$ cat src/rtl/ctrl_pkg.sv
// ctrl_pkg: shared constants for the pipelined MIPS control unit.
// Holds the opcode encodings, the bundle widths, the bit position of each
// control field inside its bundle, and the all-zero bubble values.
package ctrl_pkg;

  localparam int OPCODE_BITS = 6;
  localparam int REG_BITS    = 5;
  localparam int EX_BITS     = 4;
  localparam int M_BITS      = 3;
  localparam int WB_BITS     = 2;

  // Recognised instruction classes
  typedef enum logic [OPCODE_BITS-1:0] {
    RTYPE = 6'b000000,
    LW    = 6'b100011,
    SW    = 6'b101011,
    BEQ   = 6'b000100,
    NOP   = 6'b100000
  } opcode_e;

  // EX bundle {RegDst, ALUOp1, ALUOp0, ALUSrc}
  localparam int REGDST_IDX   = 3;
  localparam int ALUOP1_IDX   = 2;
  localparam int ALUOP0_IDX   = 1;
  localparam int ALUSRC_IDX   = 0;

  // M bundle {Branch, MemRead, MemWrite}
  localparam int BRANCH_IDX   = 2;
  localparam int MEMREAD_IDX  = 1;
  localparam int MEMWRITE_IDX = 0;

  // WB bundle {RegWrite, MemtoReg}
  localparam int REGWRITE_IDX = 1;
  localparam int MEMTOREG_IDX = 0;

  // Bubble values: a stage holding these does nothing architecturally visible
  localparam logic [EX_BITS-1:0] BUBBLE_EX = '0;
  localparam logic [M_BITS-1:0]  BUBBLE_M  = '0;
  localparam logic [WB_BITS-1:0] BUBBLE_WB = '0;

  // Full control word carried from ID into the ID/EX register
  typedef struct packed {
    logic [EX_BITS-1:0] ex;
    logic [M_BITS-1:0]  m;
    logic [WB_BITS-1:0] wb;
  } ctrl_bundle_t;

  localparam ctrl_bundle_t BUBBLE = '{ex: BUBBLE_EX, m: BUBBLE_M, wb: BUBBLE_WB};

endpackage

$ cat src/rtl/ctrl_decode.sv
// ctrl_decode: combinational opcode -> {EX, M, WB} control table.
// o_valid is high only for recognised opcodes; anything else decodes to a
// bubble so an unknown instruction can never write memory or registers.
module ctrl_decode
  import ctrl_pkg::*;
(
  input  logic [OPCODE_BITS-1:0] i_opcode,
  output ctrl_bundle_t           o_ctrl,
  output logic                   o_valid
);

  // Decode table; unspecified fields are driven 0 rather than left floating
  always_comb begin
    o_ctrl  = BUBBLE;
    o_valid = 1'b0;
    case (i_opcode)
      RTYPE: begin
        o_ctrl.ex  = 4'b1100;
        o_ctrl.m   = 3'b000;
        o_ctrl.wb  = 2'b10;
        o_valid    = 1'b1;
      end
      LW: begin
        o_ctrl.ex  = 4'b0001;
        o_ctrl.m   = 3'b010;
        o_ctrl.wb  = 2'b11;
        o_valid    = 1'b1;
      end
      SW: begin
        o_ctrl.ex  = 4'b0001;
        o_ctrl.m   = 3'b001;
        o_ctrl.wb  = 2'b00;
        o_valid    = 1'b1;
      end
      BEQ: begin
        o_ctrl.ex  = 4'b0010;
        o_ctrl.m   = 3'b100;
        o_ctrl.wb  = 2'b00;
        o_valid    = 1'b1;
      end
      NOP: begin
        o_ctrl     = BUBBLE;
        o_valid    = 1'b1;
      end
      default: begin
        o_ctrl     = BUBBLE;
        o_valid    = 1'b0;
      end
    endcase
  end

endmodule

$ cat src/rtl/ctrl_pipe.sv
// ctrl_pipe: pipelined control unit for the 5-stage MIPS datapath.
// Decodes the ID opcode, carries the control bundles through the ID/EX,
// EX/MEM and MEM/WB registers, inserts a bubble on a load-use hazard and
// squashes ID/EX and EX/MEM on a taken branch (flush).
// Build option: define CTRL_PIPE_ILLEGAL_TRAP_EN to make `illegal` a sticky
// flag for unrecognised opcodes; otherwise `illegal` is tied low.
module ctrl_pipe
  import ctrl_pkg::*;
#(
  parameter int OPCODE_W = OPCODE_BITS,
  parameter int REG_W    = REG_BITS,
  parameter int EX_W     = EX_BITS,
  parameter int M_W      = M_BITS,
  parameter int WB_W     = WB_BITS
) (
  input  logic                clk,
  input  logic                rst,
  input  logic [OPCODE_W-1:0] opcode,
  input  logic [REG_W-1:0]    id_rs,
  input  logic [REG_W-1:0]    id_rt,
  input  logic                flush,
  output logic [EX_W-1:0]     idex_ex,
  output logic [REG_W-1:0]    idex_rt,
  output logic [M_W-1:0]      exmem_m,
  output logic [WB_W-1:0]     memwb_wb,
  output logic                stall,
  output logic                illegal
);

  ctrl_bundle_t     w_dec;
  logic             w_valid;
  logic             w_hazard;
  logic             w_bubble_id;

  logic [EX_W-1:0]  r_idex_ex;
  logic [M_W-1:0]   r_idex_m;
  logic [WB_W-1:0]  r_idex_wb;
  logic [REG_W-1:0] r_idex_rt;
  logic [M_W-1:0]   r_exmem_m;
  logic [WB_W-1:0]  r_exmem_wb;
  logic [WB_W-1:0]  r_memwb_wb;

  ctrl_decode u_decode (
    .i_opcode (opcode),
    .o_ctrl   (w_dec),
    .o_valid  (w_valid)
  );

  // A load in EX whose destination is read by the instruction in ID must
  // wait one cycle. $zero is hardwired, so rt==0 never creates a dependency.
  assign w_hazard = r_idex_m[MEMREAD_IDX]
                  & (r_idex_rt != '0)
                  & ((r_idex_rt == id_rs) | (r_idex_rt == id_rt));

  // A flush kills the instruction in ID anyway, so it overrides the stall
  assign stall       = w_hazard & ~flush;
  assign w_bubble_id = stall | flush;

  // Stage registers: ID/EX takes the decode or a bubble, EX/MEM is squashed
  // on flush, MEM/WB always advances (the instruction there is already past
  // the branch and must complete).
  always_ff @(posedge clk) begin
    if (rst) begin
      r_idex_ex  <= BUBBLE_EX;
      r_idex_m   <= BUBBLE_M;
      r_idex_wb  <= BUBBLE_WB;
      r_idex_rt  <= '0;
      r_exmem_m  <= BUBBLE_M;
      r_exmem_wb <= BUBBLE_WB;
      r_memwb_wb <= BUBBLE_WB;
    end else begin
      if (w_bubble_id) begin
        r_idex_ex <= BUBBLE_EX;
        r_idex_m  <= BUBBLE_M;
        r_idex_wb <= BUBBLE_WB;
        r_idex_rt <= '0;
      end else begin
        r_idex_ex <= w_dec.ex;
        r_idex_m  <= w_dec.m;
        r_idex_wb <= w_dec.wb;
        r_idex_rt <= id_rt;
      end

      if (flush) begin
        r_exmem_m  <= BUBBLE_M;
        r_exmem_wb <= BUBBLE_WB;
      end else begin
        r_exmem_m  <= r_idex_m;
        r_exmem_wb <= r_idex_wb;
      end

      r_memwb_wb <= r_exmem_wb;
    end
  end

  assign idex_ex  = r_idex_ex;
  assign idex_rt  = r_idex_rt;
  assign exmem_m  = r_exmem_m;
  assign memwb_wb = r_memwb_wb;

`ifdef CTRL_PIPE_ILLEGAL_TRAP_EN
  logic r_illegal;

  // Sticky trap flag; an opcode sitting in ID during a stall or flush is not
  // being issued, so it cannot raise the flag.
  always_ff @(posedge clk) begin
    if (rst) begin
      r_illegal <= 1'b0;
    end else if (!w_valid && !w_bubble_id) begin
      r_illegal <= 1'b1;
    end
  end

  assign illegal = r_illegal;
`else
  logic w_unused_valid;

  // Unknown opcodes are still bubbled by the decoder; the flag itself is off
  assign w_unused_valid = w_valid;
  assign illegal        = 1'b0;
`endif

endmodule

$ cat config.mk
export PLATFORM = asap7
export DESIGN_NAME = ctrl_pipe
export DESIGN_NICKNAME = d
export VERILOG_FILES = /design/src/rtl/ctrl_pkg.sv /design/src/rtl/ctrl_decode.sv /design/src/rtl/ctrl_pipe.sv
export SDC_FILE = /design/constraint.sdc
export NUM_CORES = 1
export LEC_CHECK = 0
export BUFFER_PORTS_ARGS = -buffer_cell BUFx2_ASAP7_75t_R
export CORE_MARGIN = 1.5
export CORE_UTILIZATION = 43
export CORNER = BC
export CTS_CLUSTER_DIAMETER = 50
export DETAILED_ROUTE_END_ITERATION = 10
export PLACE_DENSITY = 0.76
export SETUP_SLACK_MARGIN = 2.0
export SLEW_MARGIN = 20
export SYNTH_ARGS = -nofsm -noshare
export SYNTH_HDL_FRONTEND = slang
export SYNTH_SLANG_ARGS = --single-unit
$ cat constraint.sdc
# times in ps, capacitances in fF
create_clock -name clk -period 150 [get_ports clk]
set_input_delay 15 -clock clk [delete_from_list [all_inputs] [get_ports clk]]
set_output_delay 15 -clock clk [all_outputs]
set_load 2 [all_outputs]
==> results of run 1 <==
-- cells in the mapped netlist --
cell / count
AND2x2: 1
AND3x2: 8
AND4x2: 4
AND5x1: 1
AO21x1: 1
AO221x2: 1
BUFx2: 5
BUFx6f: 1
DFFHQNx1: 17
INVx1: 17
NOR2x1: 8
OR2x2: 1
OR5x1: 3
TIELOx1: 1
XNOR2x2: 10
-- flip-flops by register name, summed over array words and instances, names as in the netlist --
signal	count
r_exmem_wb	1
idex_ex	3
idex_rt	5
memwb_wb	2
r_idex_m	2
r_idex_wb	1
exmem_m	3
-- layer usage --
| layer | track usage, % | up-vias | wire (um) |
|---|---|---|---|
| M3 | 7.50 | 56 | 90 |
| M6 | 0 | 0 | 0 |
| M7 | 0 | - | 0 |
| M2 | 8.26 | 395 | 83 |
| M5 | 2.77 | 0 | 21 |
| M4 | 2.54 | 20 | 26 |
| M1 | - | 333 | - |
-- path summary, 6_finish.rpt --
| check | cells past startpoint | startpoint | to | slack (ps) |
|---|---|---|---|---|
| hold reg to reg | 1 | r_idex_m[0] | exmem_m[0] | 33 |
| hold / removal | 3 | rst | memwb_wb[1] | 0.7 |
| setup / recovery | 5 | idex_rt[4] | stall | -58 |
| setup reg to reg | 6 | idex_rt[4] | r_idex_m[0] | -32 |
-- logic make-up after synthesis --
kind of cell	after synthesis	synth area share (%)
and+or+nand+nor	26	24.5
buffers and inverters	23	11.7
DFF	17	46.2
xor gates and xnor gates	10	14.9
AOI/OAI and AO/OA	2	2.31
other	1	0.408
-- layout make-up --
type / count / area, um^2
Multi-Input combinational cell: 38 / 4.53
Timing Repair Buffer: 47 / 3.67
Fill cell: 124 / 8.69
Clock buffer: 4 / 0.452
Sequential cell: 17 / 4.96
Tap cell: 36 / 1.05
Inverter: 17 / 0.744
Tie cell: 1 / 0.0437
-- repair_timing --
item | 4_1_cts | 5_1_grt
endpoints found under the hold margin | 8 | 0
gates resized for setup | 3 | 1
cloned | 1 | 0
setup buffers | 2 | 2
endpoints found under the setup margin | 12 | 12
pin swaps | 8 | 1
hold buffers | 6 | 0
-- power breakdown --
group / leakage, nW / internal [mW] / switching, mW / total, mW
sequential: 2.79 / 0.172 / 0.00284 / 0.175
clock: 0.359 / 0.0720 / 0.0544 / 0.126
combinational: 6.98 / 0.0330 / 0.0190 / 0.0520
total: 10.1 / 0.277 / 0.0762 / 0.353
-- cells in the final DEF (no fill, tap or decap), types with 2 or more instances in the layout --
cell / count
BUFx2: 41
INVx1: 17
DFFHQNx1: 17
XNOR2x2: 10
AND3x2: 8
NOR2x1: 7
BUFx3: 7
AND4x2: 4
OR5x1: 3
BUFx6f: 2
-- critical path, cell delays in order (launching register included) --
cell	delay, ps
DFFHQNx1	50
XNOR2x2	28
OR5x1	32
AO221x2	29
NOR2x2	7
BUFx3	14
==> metrics.cfg, run 1 <==
[run_status]
status = complete, but fails checks
violations = setup timing

[timing]
fin_crit_ps = 208
maxSlewViolCount = 0
hold-worst-slack_ps = 0.696
clock_skew_ps = 2.58
max_freq_mhz = 4810
slew_headroom_pct = 81.8
timing.final.crit_share_pct = 139
rsz0062_at_grt = true
fin_ws_ps = -58.0
tns_ps = -396
setup_violations = 12
worstMarginPinSlew_ps = 58.2
finalHoldViolCount = 0

[place]
dp_cells = 146
dpl_cell_area_um2 = 14.1
portBuffers = 33
gp_congestion = 0.503
hpwlAfterDp_um = 170
post-place-ws_ps = -23.3

[clock_tree]
cts_buffer_depth = 2
htree_levels = 1
path_clk_slew_ps = 22
cts.sinks = 17
numCtsBuffers = 3
clock_latency_ps = 32
root_buffer = BUFx2
cts_tree = built

[finish]
area_growth_pct = 44.0
final_cells = 160
fin_util_pct = 64.0
final_area_um2 = 15.5
antenna_cells = 0
layout-drive-gt1-share_pct = 62.1
nets = 144

[logic_synthesis]
ys_types = 15
ys_seq_area_share_pct = 46.2
ys_ff_latch = 17
synth_area_per_cell_um2 = 0.136
syn_nets = 98
synth_top_area_share_pct = 46.2
netlist_area_um2 = 10.7
yosys-top-cells-area = DFFHQNx1, XNOR2x2, AND3x2
netlist_instances = 79
synth_warnings = 1
yosys.area.top_type = DFFHQNx1

[global_routing]
overflow = 0
grt_pass1_wl_um = 351
grt_pass1_vias = 808
grt_start_max_net_pins = 13
track_usage_pct = 4.25

[power_and_ir_drop]
leakage_nw = 10.1
ir_worst_vdd_uv = 8790
power.density_nw_per_um2 = 22800
p_total_mw = 0.353

[routing]
final_antenna_net_count = 0
drtIter0Drc = 17
drt-total-wl_um = 222
vias_per_cell = 5.03
vias = 804
drc_errors = 0
dr.pass1.iters = 2
wl_per_cell_um = 1.39

[worst_setup_path]
critPathArrivalTime_ps = 193
critical_path.max_fanout = 4
end_kind = output port
start_kind = register
path_class = register to output port
worstPathRequired_ps = 135

[die]
ios = 35
start_util_pct = 44.4
rows = 18
core_um2 = 24.1
die_y_um = 8.00
die_area_um2 = 63.9
dieWidth_um = 8.00

[worst_hold_path]
min_path_type = primary input to register

[flow_run]
max_cap_viol_count = 0

Power figures use the tool's default switching activity.
==> run 2, diff against run 1 <==
- CELL_PAD_IN_SITES_DETAIL_PLACEMENT: unset -> 0
- CELL_PAD_IN_SITES_GLOBAL_PLACEMENT: unset -> 1
- CORE_UTILIZATION: 43 -> 32
- PLACE_DENSITY: 0.76 -> unset
- PLACE_DENSITY_LB_ADDON: unset -> 0.1
==> run 2 against run 1 <==
Net effect: the run still ends with setup timing unresolved; combinational power fell by 4.2%; clock power barely moved; critical endpoint unchanged; die area rose by 21%; global-route usage fell by 0.86 points; maximum frequency barely moved; first-iteration DRC count rose by 47%; worst setup slack got worse by 0.16 ps; cell area rose by 0.94%; sequential power barely moved.
==> metrics.cfg, run 2 (synthesis results as in run 1) <==
[worst_setup_path]
worstPathRequired_ps = 135  ; about the same
start_kind = register
end_kind = output port
critPathArrivalTime_ps = 193  ; about the same
critical_path.max_fanout = 4  ; unchanged
path_class = register to output port

[finish]
largest_reg_flops = 5  ; unchanged
area_growth_pct = 45.4
nets = 143  ; -0.69%
final_common_cell = BUFx2
antenna_cells = 0  ; unchanged
fillCellCount = 177  ; +43%
layout-drive-gt1-share_pct = 61.8  ; -0.31 points
final_cells = 165  ; +3.1%
final_cell_mix = BUFx2, INVx1, DFFHQNx1
fin_util_pct = 47.6  ; -16 points

[clock_tree]
htree_levels = 1  ; unchanged
cts_buffer_depth = 2  ; unchanged
numCtsBuffers = 3  ; unchanged
clock_latency_ps = 33  ; about the same
cts_tree = built
root_buffer = BUFx2
path_clk_slew_ps = 22  ; about the same
cts.sinks = 17  ; unchanged

[power_and_ir_drop]
pwr-share-clk_pct = 36.2  ; +0.4 points
p_int_mw = 0.276  ; -0.29%
power.density_nw_per_um2 = 22600  ; -1.1%
seq_power_share_pct = 49.6  ; about the same
ir_worst_vdd_uv = 10700  ; +22%
p_comb_share_pct = 14.1  ; -0.6 points
p_sw_mw = 0.0763  ; +0.11%
switching_share_pct = 21.7  ; +0.067 points
leakage_nw = 10.1  ; about the same

[place]
hpwlAfterDp_um = 169  ; -0.71%
dp_cells = 152  ; +4.1%
portBuffers = 33  ; unchanged
gp_congestion = 0.481  ; -4.4%

[timing]
fin_crit_ps = 208  ; +0.162 ps
fin_ws_ps = -58.2  ; -0.162 ps
clock_skew_ps = 2.64  ; +0.0628 ps
finalHoldViolCount = 0  ; unchanged
worstMarginPinSlew_ps = 57.1  ; -1.17 ps
setup_violations = 12  ; unchanged
slew_headroom_pct = 82.2  ; +0.36 points
rsz0062_at_grt = true
maxSlewViolCount = 0  ; unchanged
tns_ps = -500  ; -104 ps
hold-worst-slack_ps = 4.21  ; +3.52 ps
timing.final.crit_share_pct = 139  ; about the same
max_freq_mhz = 4800  ; about the same

[worst_hold_path]
min_path_type = primary input to register

[routing]
drtIter0Drc = 25  ; +8
vias = 752  ; -6.5%
drc_errors = 0  ; unchanged
wl_per_cell_um = 1.24  ; -11%
dr.pass1.iters = 2  ; unchanged
final_antenna_net_count = 0  ; unchanged
drt-total-wl_um = 204  ; -8.1%
vias_per_cell = 4.56  ; -9.3%

[die]
die_area_um2 = 77.3  ; +21%
start_util_pct = 32.8  ; -12 points
rows = 21  ; +3
core_um2 = 32.8  ; +36%
ios = 35  ; unchanged
dieWidth_um = 8.79  ; +9.9%
die_y_um = 8.79  ; +9.9%

[run_status]
status = complete, but fails checks
violations = setup timing

[global_routing]
grt_pass1_vias = 752  ; -6.9%
overflow = 0  ; unchanged
grt_start_max_net_pins = 13  ; unchanged
grt_pass1_wl_um = 330  ; -6.0%
track_usage_pct = 3.39  ; -0.86 points

[flow_run]
max_cap_viol_count = 0  ; unchanged

==> run 2: cell count changes in the layout (fill, tap and decap cells not counted), sizes merged <==
cell  change
BUF       -1
==> run 2: path summary, 6_finish.rpt <==
check              start          end  slack, ps  cells after the start
min             id_rt[3]   idex_rt[3]          4                      3
max reg2reg   idex_rt[3]  r_idex_m[0]        -41                      7
min reg2reg  r_idex_m[0]   exmem_m[0]         33                      1
max           idex_rt[3]        stall        -58                      5
==> run 2: final cells by class <==
| cell class | count | area, um^2 | area share, % |
|---|---|---|---|
| Sequential cell | 17 | 4.96 | 31.8 |
| Timing Repair Buffer | 46 | 3.65 | 23.4 |
| Clock buffer | 4 | 0.452 | 2.90 |
| Multi-Input combinational cell | 38 | 4.53 | 29.1 |
| Tie cell | 1 | 0.0437 | 0.280 |
| Tap cell | 42 | 1.22 | 7.85 |
| Inverter | 17 | 0.744 | 4.77 |
==> run 2: through the flow <==
step                setup WS, ps  power (mW)  cell area (um^2)
floorplan                  -18.5       0.208              10.8
finish                     -58.2       0.352              15.6
detailed placement         -24.2       0.228              14.3
CTS                        -58.5       0.354              15.4
global placement           -25.3       0.229              14.3
global route               -63.8       0.361              15.6
==> run 2: layer usage <==
metal | GRT usage [%] | wire length [um] | share of wire [%] | vias up
M5 | 2.19 | 13 | 6.4 | 0
M4 | 2.61 | 26 | 13 | 20
M7 | 0 | 0 | 0 | -
M6 | 0 | 0 | 0 | 0
M2 | 6.58 | 84 | 41 | 349
M1 | - | - | - | 331
M3 | 5.62 | 79 | 39 | 52
==> run 2: timing repair <==
item                       4_1_cts  5_1_grt
setup endpoints to repair       12       12
pin swaps                        9        5
gates resized for setup          4        1
setup buffers                    1        1
cloned                           1        0
hold buffers                     5        1
hold endpoints to repair         7        1
==> run 2: power by group through the flow <==
stage                     Clock, mW  Sequential [mW]  Combinational (mW)
after floorplan                   0            0.181              0.0270
after global placement            0            0.182              0.0467
after detailed placement          0            0.182              0.0465
after CTS                     0.130            0.175              0.0495
after global routing          0.135            0.175              0.0517
final                         0.128            0.175              0.0498
==> run 2: critical path: stages, from the launching register on <==
cell and delay [ps]:
DFFHQNx1 49, XNOR2x2 28, OR5x1 33, AO221x2 29, NOR2x2 7, BUFx3 14
==> run 3, diff against run 2 <==
- clock period: 150 -> 190 ps (I/O delays scaled with it)
==> run 3 against run 2 <==
Net effect: the flow still finishes with violations (setup timing); via count down 3.5%; routed wire length down 1.5%; total power down 30%; first-iteration DRC count down 88%; clock power down 47%; final cell count down 1.8%; critical path type unchanged; largest cell class unchanged; highest routed layer unchanged.
==> metrics.cfg, run 3 (synthesis results as in run 1) <==
[die]
die_area_um2 = 77.3  ; unchanged
start_util_pct = 32.8  ; unchanged
rows = 21  ; unchanged
die_y_um = 8.79  ; unchanged
ios = 35  ; unchanged
dieWidth_um = 8.79  ; unchanged
core_um2 = 32.8  ; unchanged

[worst_setup_path]
slowest_stage = DFFHQNx1
critical_path.max_fanout = 4  ; unchanged
r2r_cells = 5  ; -2
end_kind = output port
start_kind = register
crit_chain = XNOR2x2, OR5x1, AO221x2, NOR2x1, BUFx3
r2r-end = r_idex_m[0]
r2r-start = idex_rt[0]
path_class = register to output port
worst-path-buf-inv = 1  ; unchanged
critPathArrivalTime_ps = 190  ; -3 ps
cpLargestDelayFamily = flip-flops
cp_slowest_stage_delay_ps = 49  ; about the same
worstPathRequired_ps = 171  ; +36 ps
reg2reg_slack_ps = 16  ; +57 ps

[timing]
maxSlewViolCount = 0  ; unchanged
fin_crit_ps = 209
clock_skew_ps = 1.81  ; -0.834 ps
slew_headroom_pct = 81.7  ; -0.50 points
rsz0062_at_grt = true
finalHoldViolCount = 0  ; unchanged
setup_violations = 1  ; -11
timing.final.crit_share_pct = 110
max_freq_mhz = 4780
worstMarginPinSlew_ps = 58.7  ; +1.59 ps
hold-worst-slack_ps = 5.17  ; +0.958 ps
fin_ws_ps = -19.3  ; +38.9 ps

[clock_tree]
path_clk_slew_ps = 20  ; about the same
cts_tree = built
cts.sinks = 17  ; unchanged
root_buffer = BUFx2
htree_levels = 1  ; unchanged
clock_latency_ps = 32  ; about the same
numCtsBuffers = 3  ; unchanged
cts_buffer_depth = 2  ; unchanged

[run_status]
violations = setup timing
status = complete, but fails checks

[routing]
wl_per_cell_um = 1.24  ; +0.35%
final_antenna_net_count = 0  ; unchanged
drc_errors = 0  ; unchanged
drtIter0Drc = 3  ; -88%
wl_m2_um = 80  ; -4.8%
dr.pass1.iters = 3  ; +1
vias = 726  ; -3.5%
m3_wirelength_um = 83  ; +5.1%
drt-total-wl_um = 201  ; -1.5%
wl_m4_um = 24  ; -7.7%
vias_per_cell = 4.48  ; -1.7%

[finish]
nets = 140  ; -2.1%
antenna_cells = 0  ; unchanged
layout-drive-gt1-share_pct = 60.0  ; -1.8 points
largest_reg_flops = 5  ; unchanged
area_growth_pct = 39.0
final_cells = 162  ; -1.8%
final_cell_mix = BUFx2, INVx1, DFFHQNx1
final_common_cell = BUFx2
final_area_um2 = 14.9  ; -4.4%

[worst_hold_path]
min_to = memwb_wb[1]
min_path_type = primary input to register
whs_path_depth = 3  ; unchanged
min_from = rst

[place]
post-place-ws_ps = 9.78  ; +34.0 ps
dpl_cell_area_um2 = 13.9  ; -2.6%
dp_cells = 149  ; -2.0%
gp_congestion = 0.486  ; +1.1%
hpwlAfterDp_um = 169  ; about the same
portBuffers = 33  ; unchanged

[global_routing]
track_usage_pct = 3.40  ; +0.0098 points
grt_pass1_wl_um = 333  ; +0.91%
grt_pass1_vias = 763  ; +1.5%
grt_start_max_net_pins = 13  ; unchanged
overflow = 0  ; unchanged

[power_and_ir_drop]
ir_worst_vdd_uv = 7070  ; -34%
leakage_nw = 9.01  ; -11%
power.density_nw_per_um2 = 16400  ; -27%
p_total_mw = 0.245  ; -30%

[flow_run]
max_cap_viol_count = 0  ; unchanged

run 3: changes by cell type in the layout (fill, tap and decap cells not counted):
cell	delta
BUFx3	-2
NOR2x1	+1
BUFx2	+3
NOR2x2	-1
BUFx6f	-3
BUFx12	-1
run 3: cell type report:
class | count | area [um^2]
tie cells | 1 | 0.0437
flip-flops and latches | 17 | 4.96
multi-input cells | 38 | 4.48
fillers | 182 | 17.8
repair buffers | 43 | 3.18
well taps | 42 | 1.22
inverters | 17 | 0.744
clock buffers | 4 | 0.292
run 3: worst max path at each step:
stage | to | from | depth (start not counted)
after floorplan | stall | idex_rt[4] | 5
after global placement | r_idex_m[0] | idex_rt[4] | 5
after detailed placement | r_idex_m[0] | idex_rt[4] | 5
after CTS | stall | idex_rt[0] | 5
after global routing | stall | idex_rt[3] | 5
final | stall | idex_rt[0] | 5
run 3: report_power, final:
part,internal (mW),total (mW),switching [mW]
combinational,0.0250,0.0386,0.0136
clock,0.0281,0.0683,0.0402
sequential,0.136,0.138,0.00233
total,0.189,0.245,0.0561
run 3: tightest hold or removal path: stages:
cell and delay [ps]:
BUFx2 10, BUFx2 14, NOR2x1 7
run 3: routing by layer:
layer	up-vias	global-route usage, %	part of all wire, %
M6	0	0	0
M2	340	6.87	40
M4	17	2.34	12
M3	44	5.83	41
M5	0	1.91	6.5
M1	325	-	-
M7	-	0	0
run 3: timing repair:
| action | 4_1_cts | 5_1_grt |
|---|---|---|
| hold buffers | 8 | 0 |
| endpoints found under the setup margin | 1 | 1 |
| hold endpoints to repair | 9 | 0 |
| pin swaps | 4 | 0 |
| setup buffers | 1 | 0 |
| resized for setup | 1 | 0 |
run 3: through the flow:
stage | utilization [%] | setup TNS, ps
detailed placement | 42.5 | 0
finish | 45.5 | -19.3
global route | 45.5 | -26.7
CTS | 45.5 | -21.1
floorplan | - | 0
global placement | 42.5 | 0
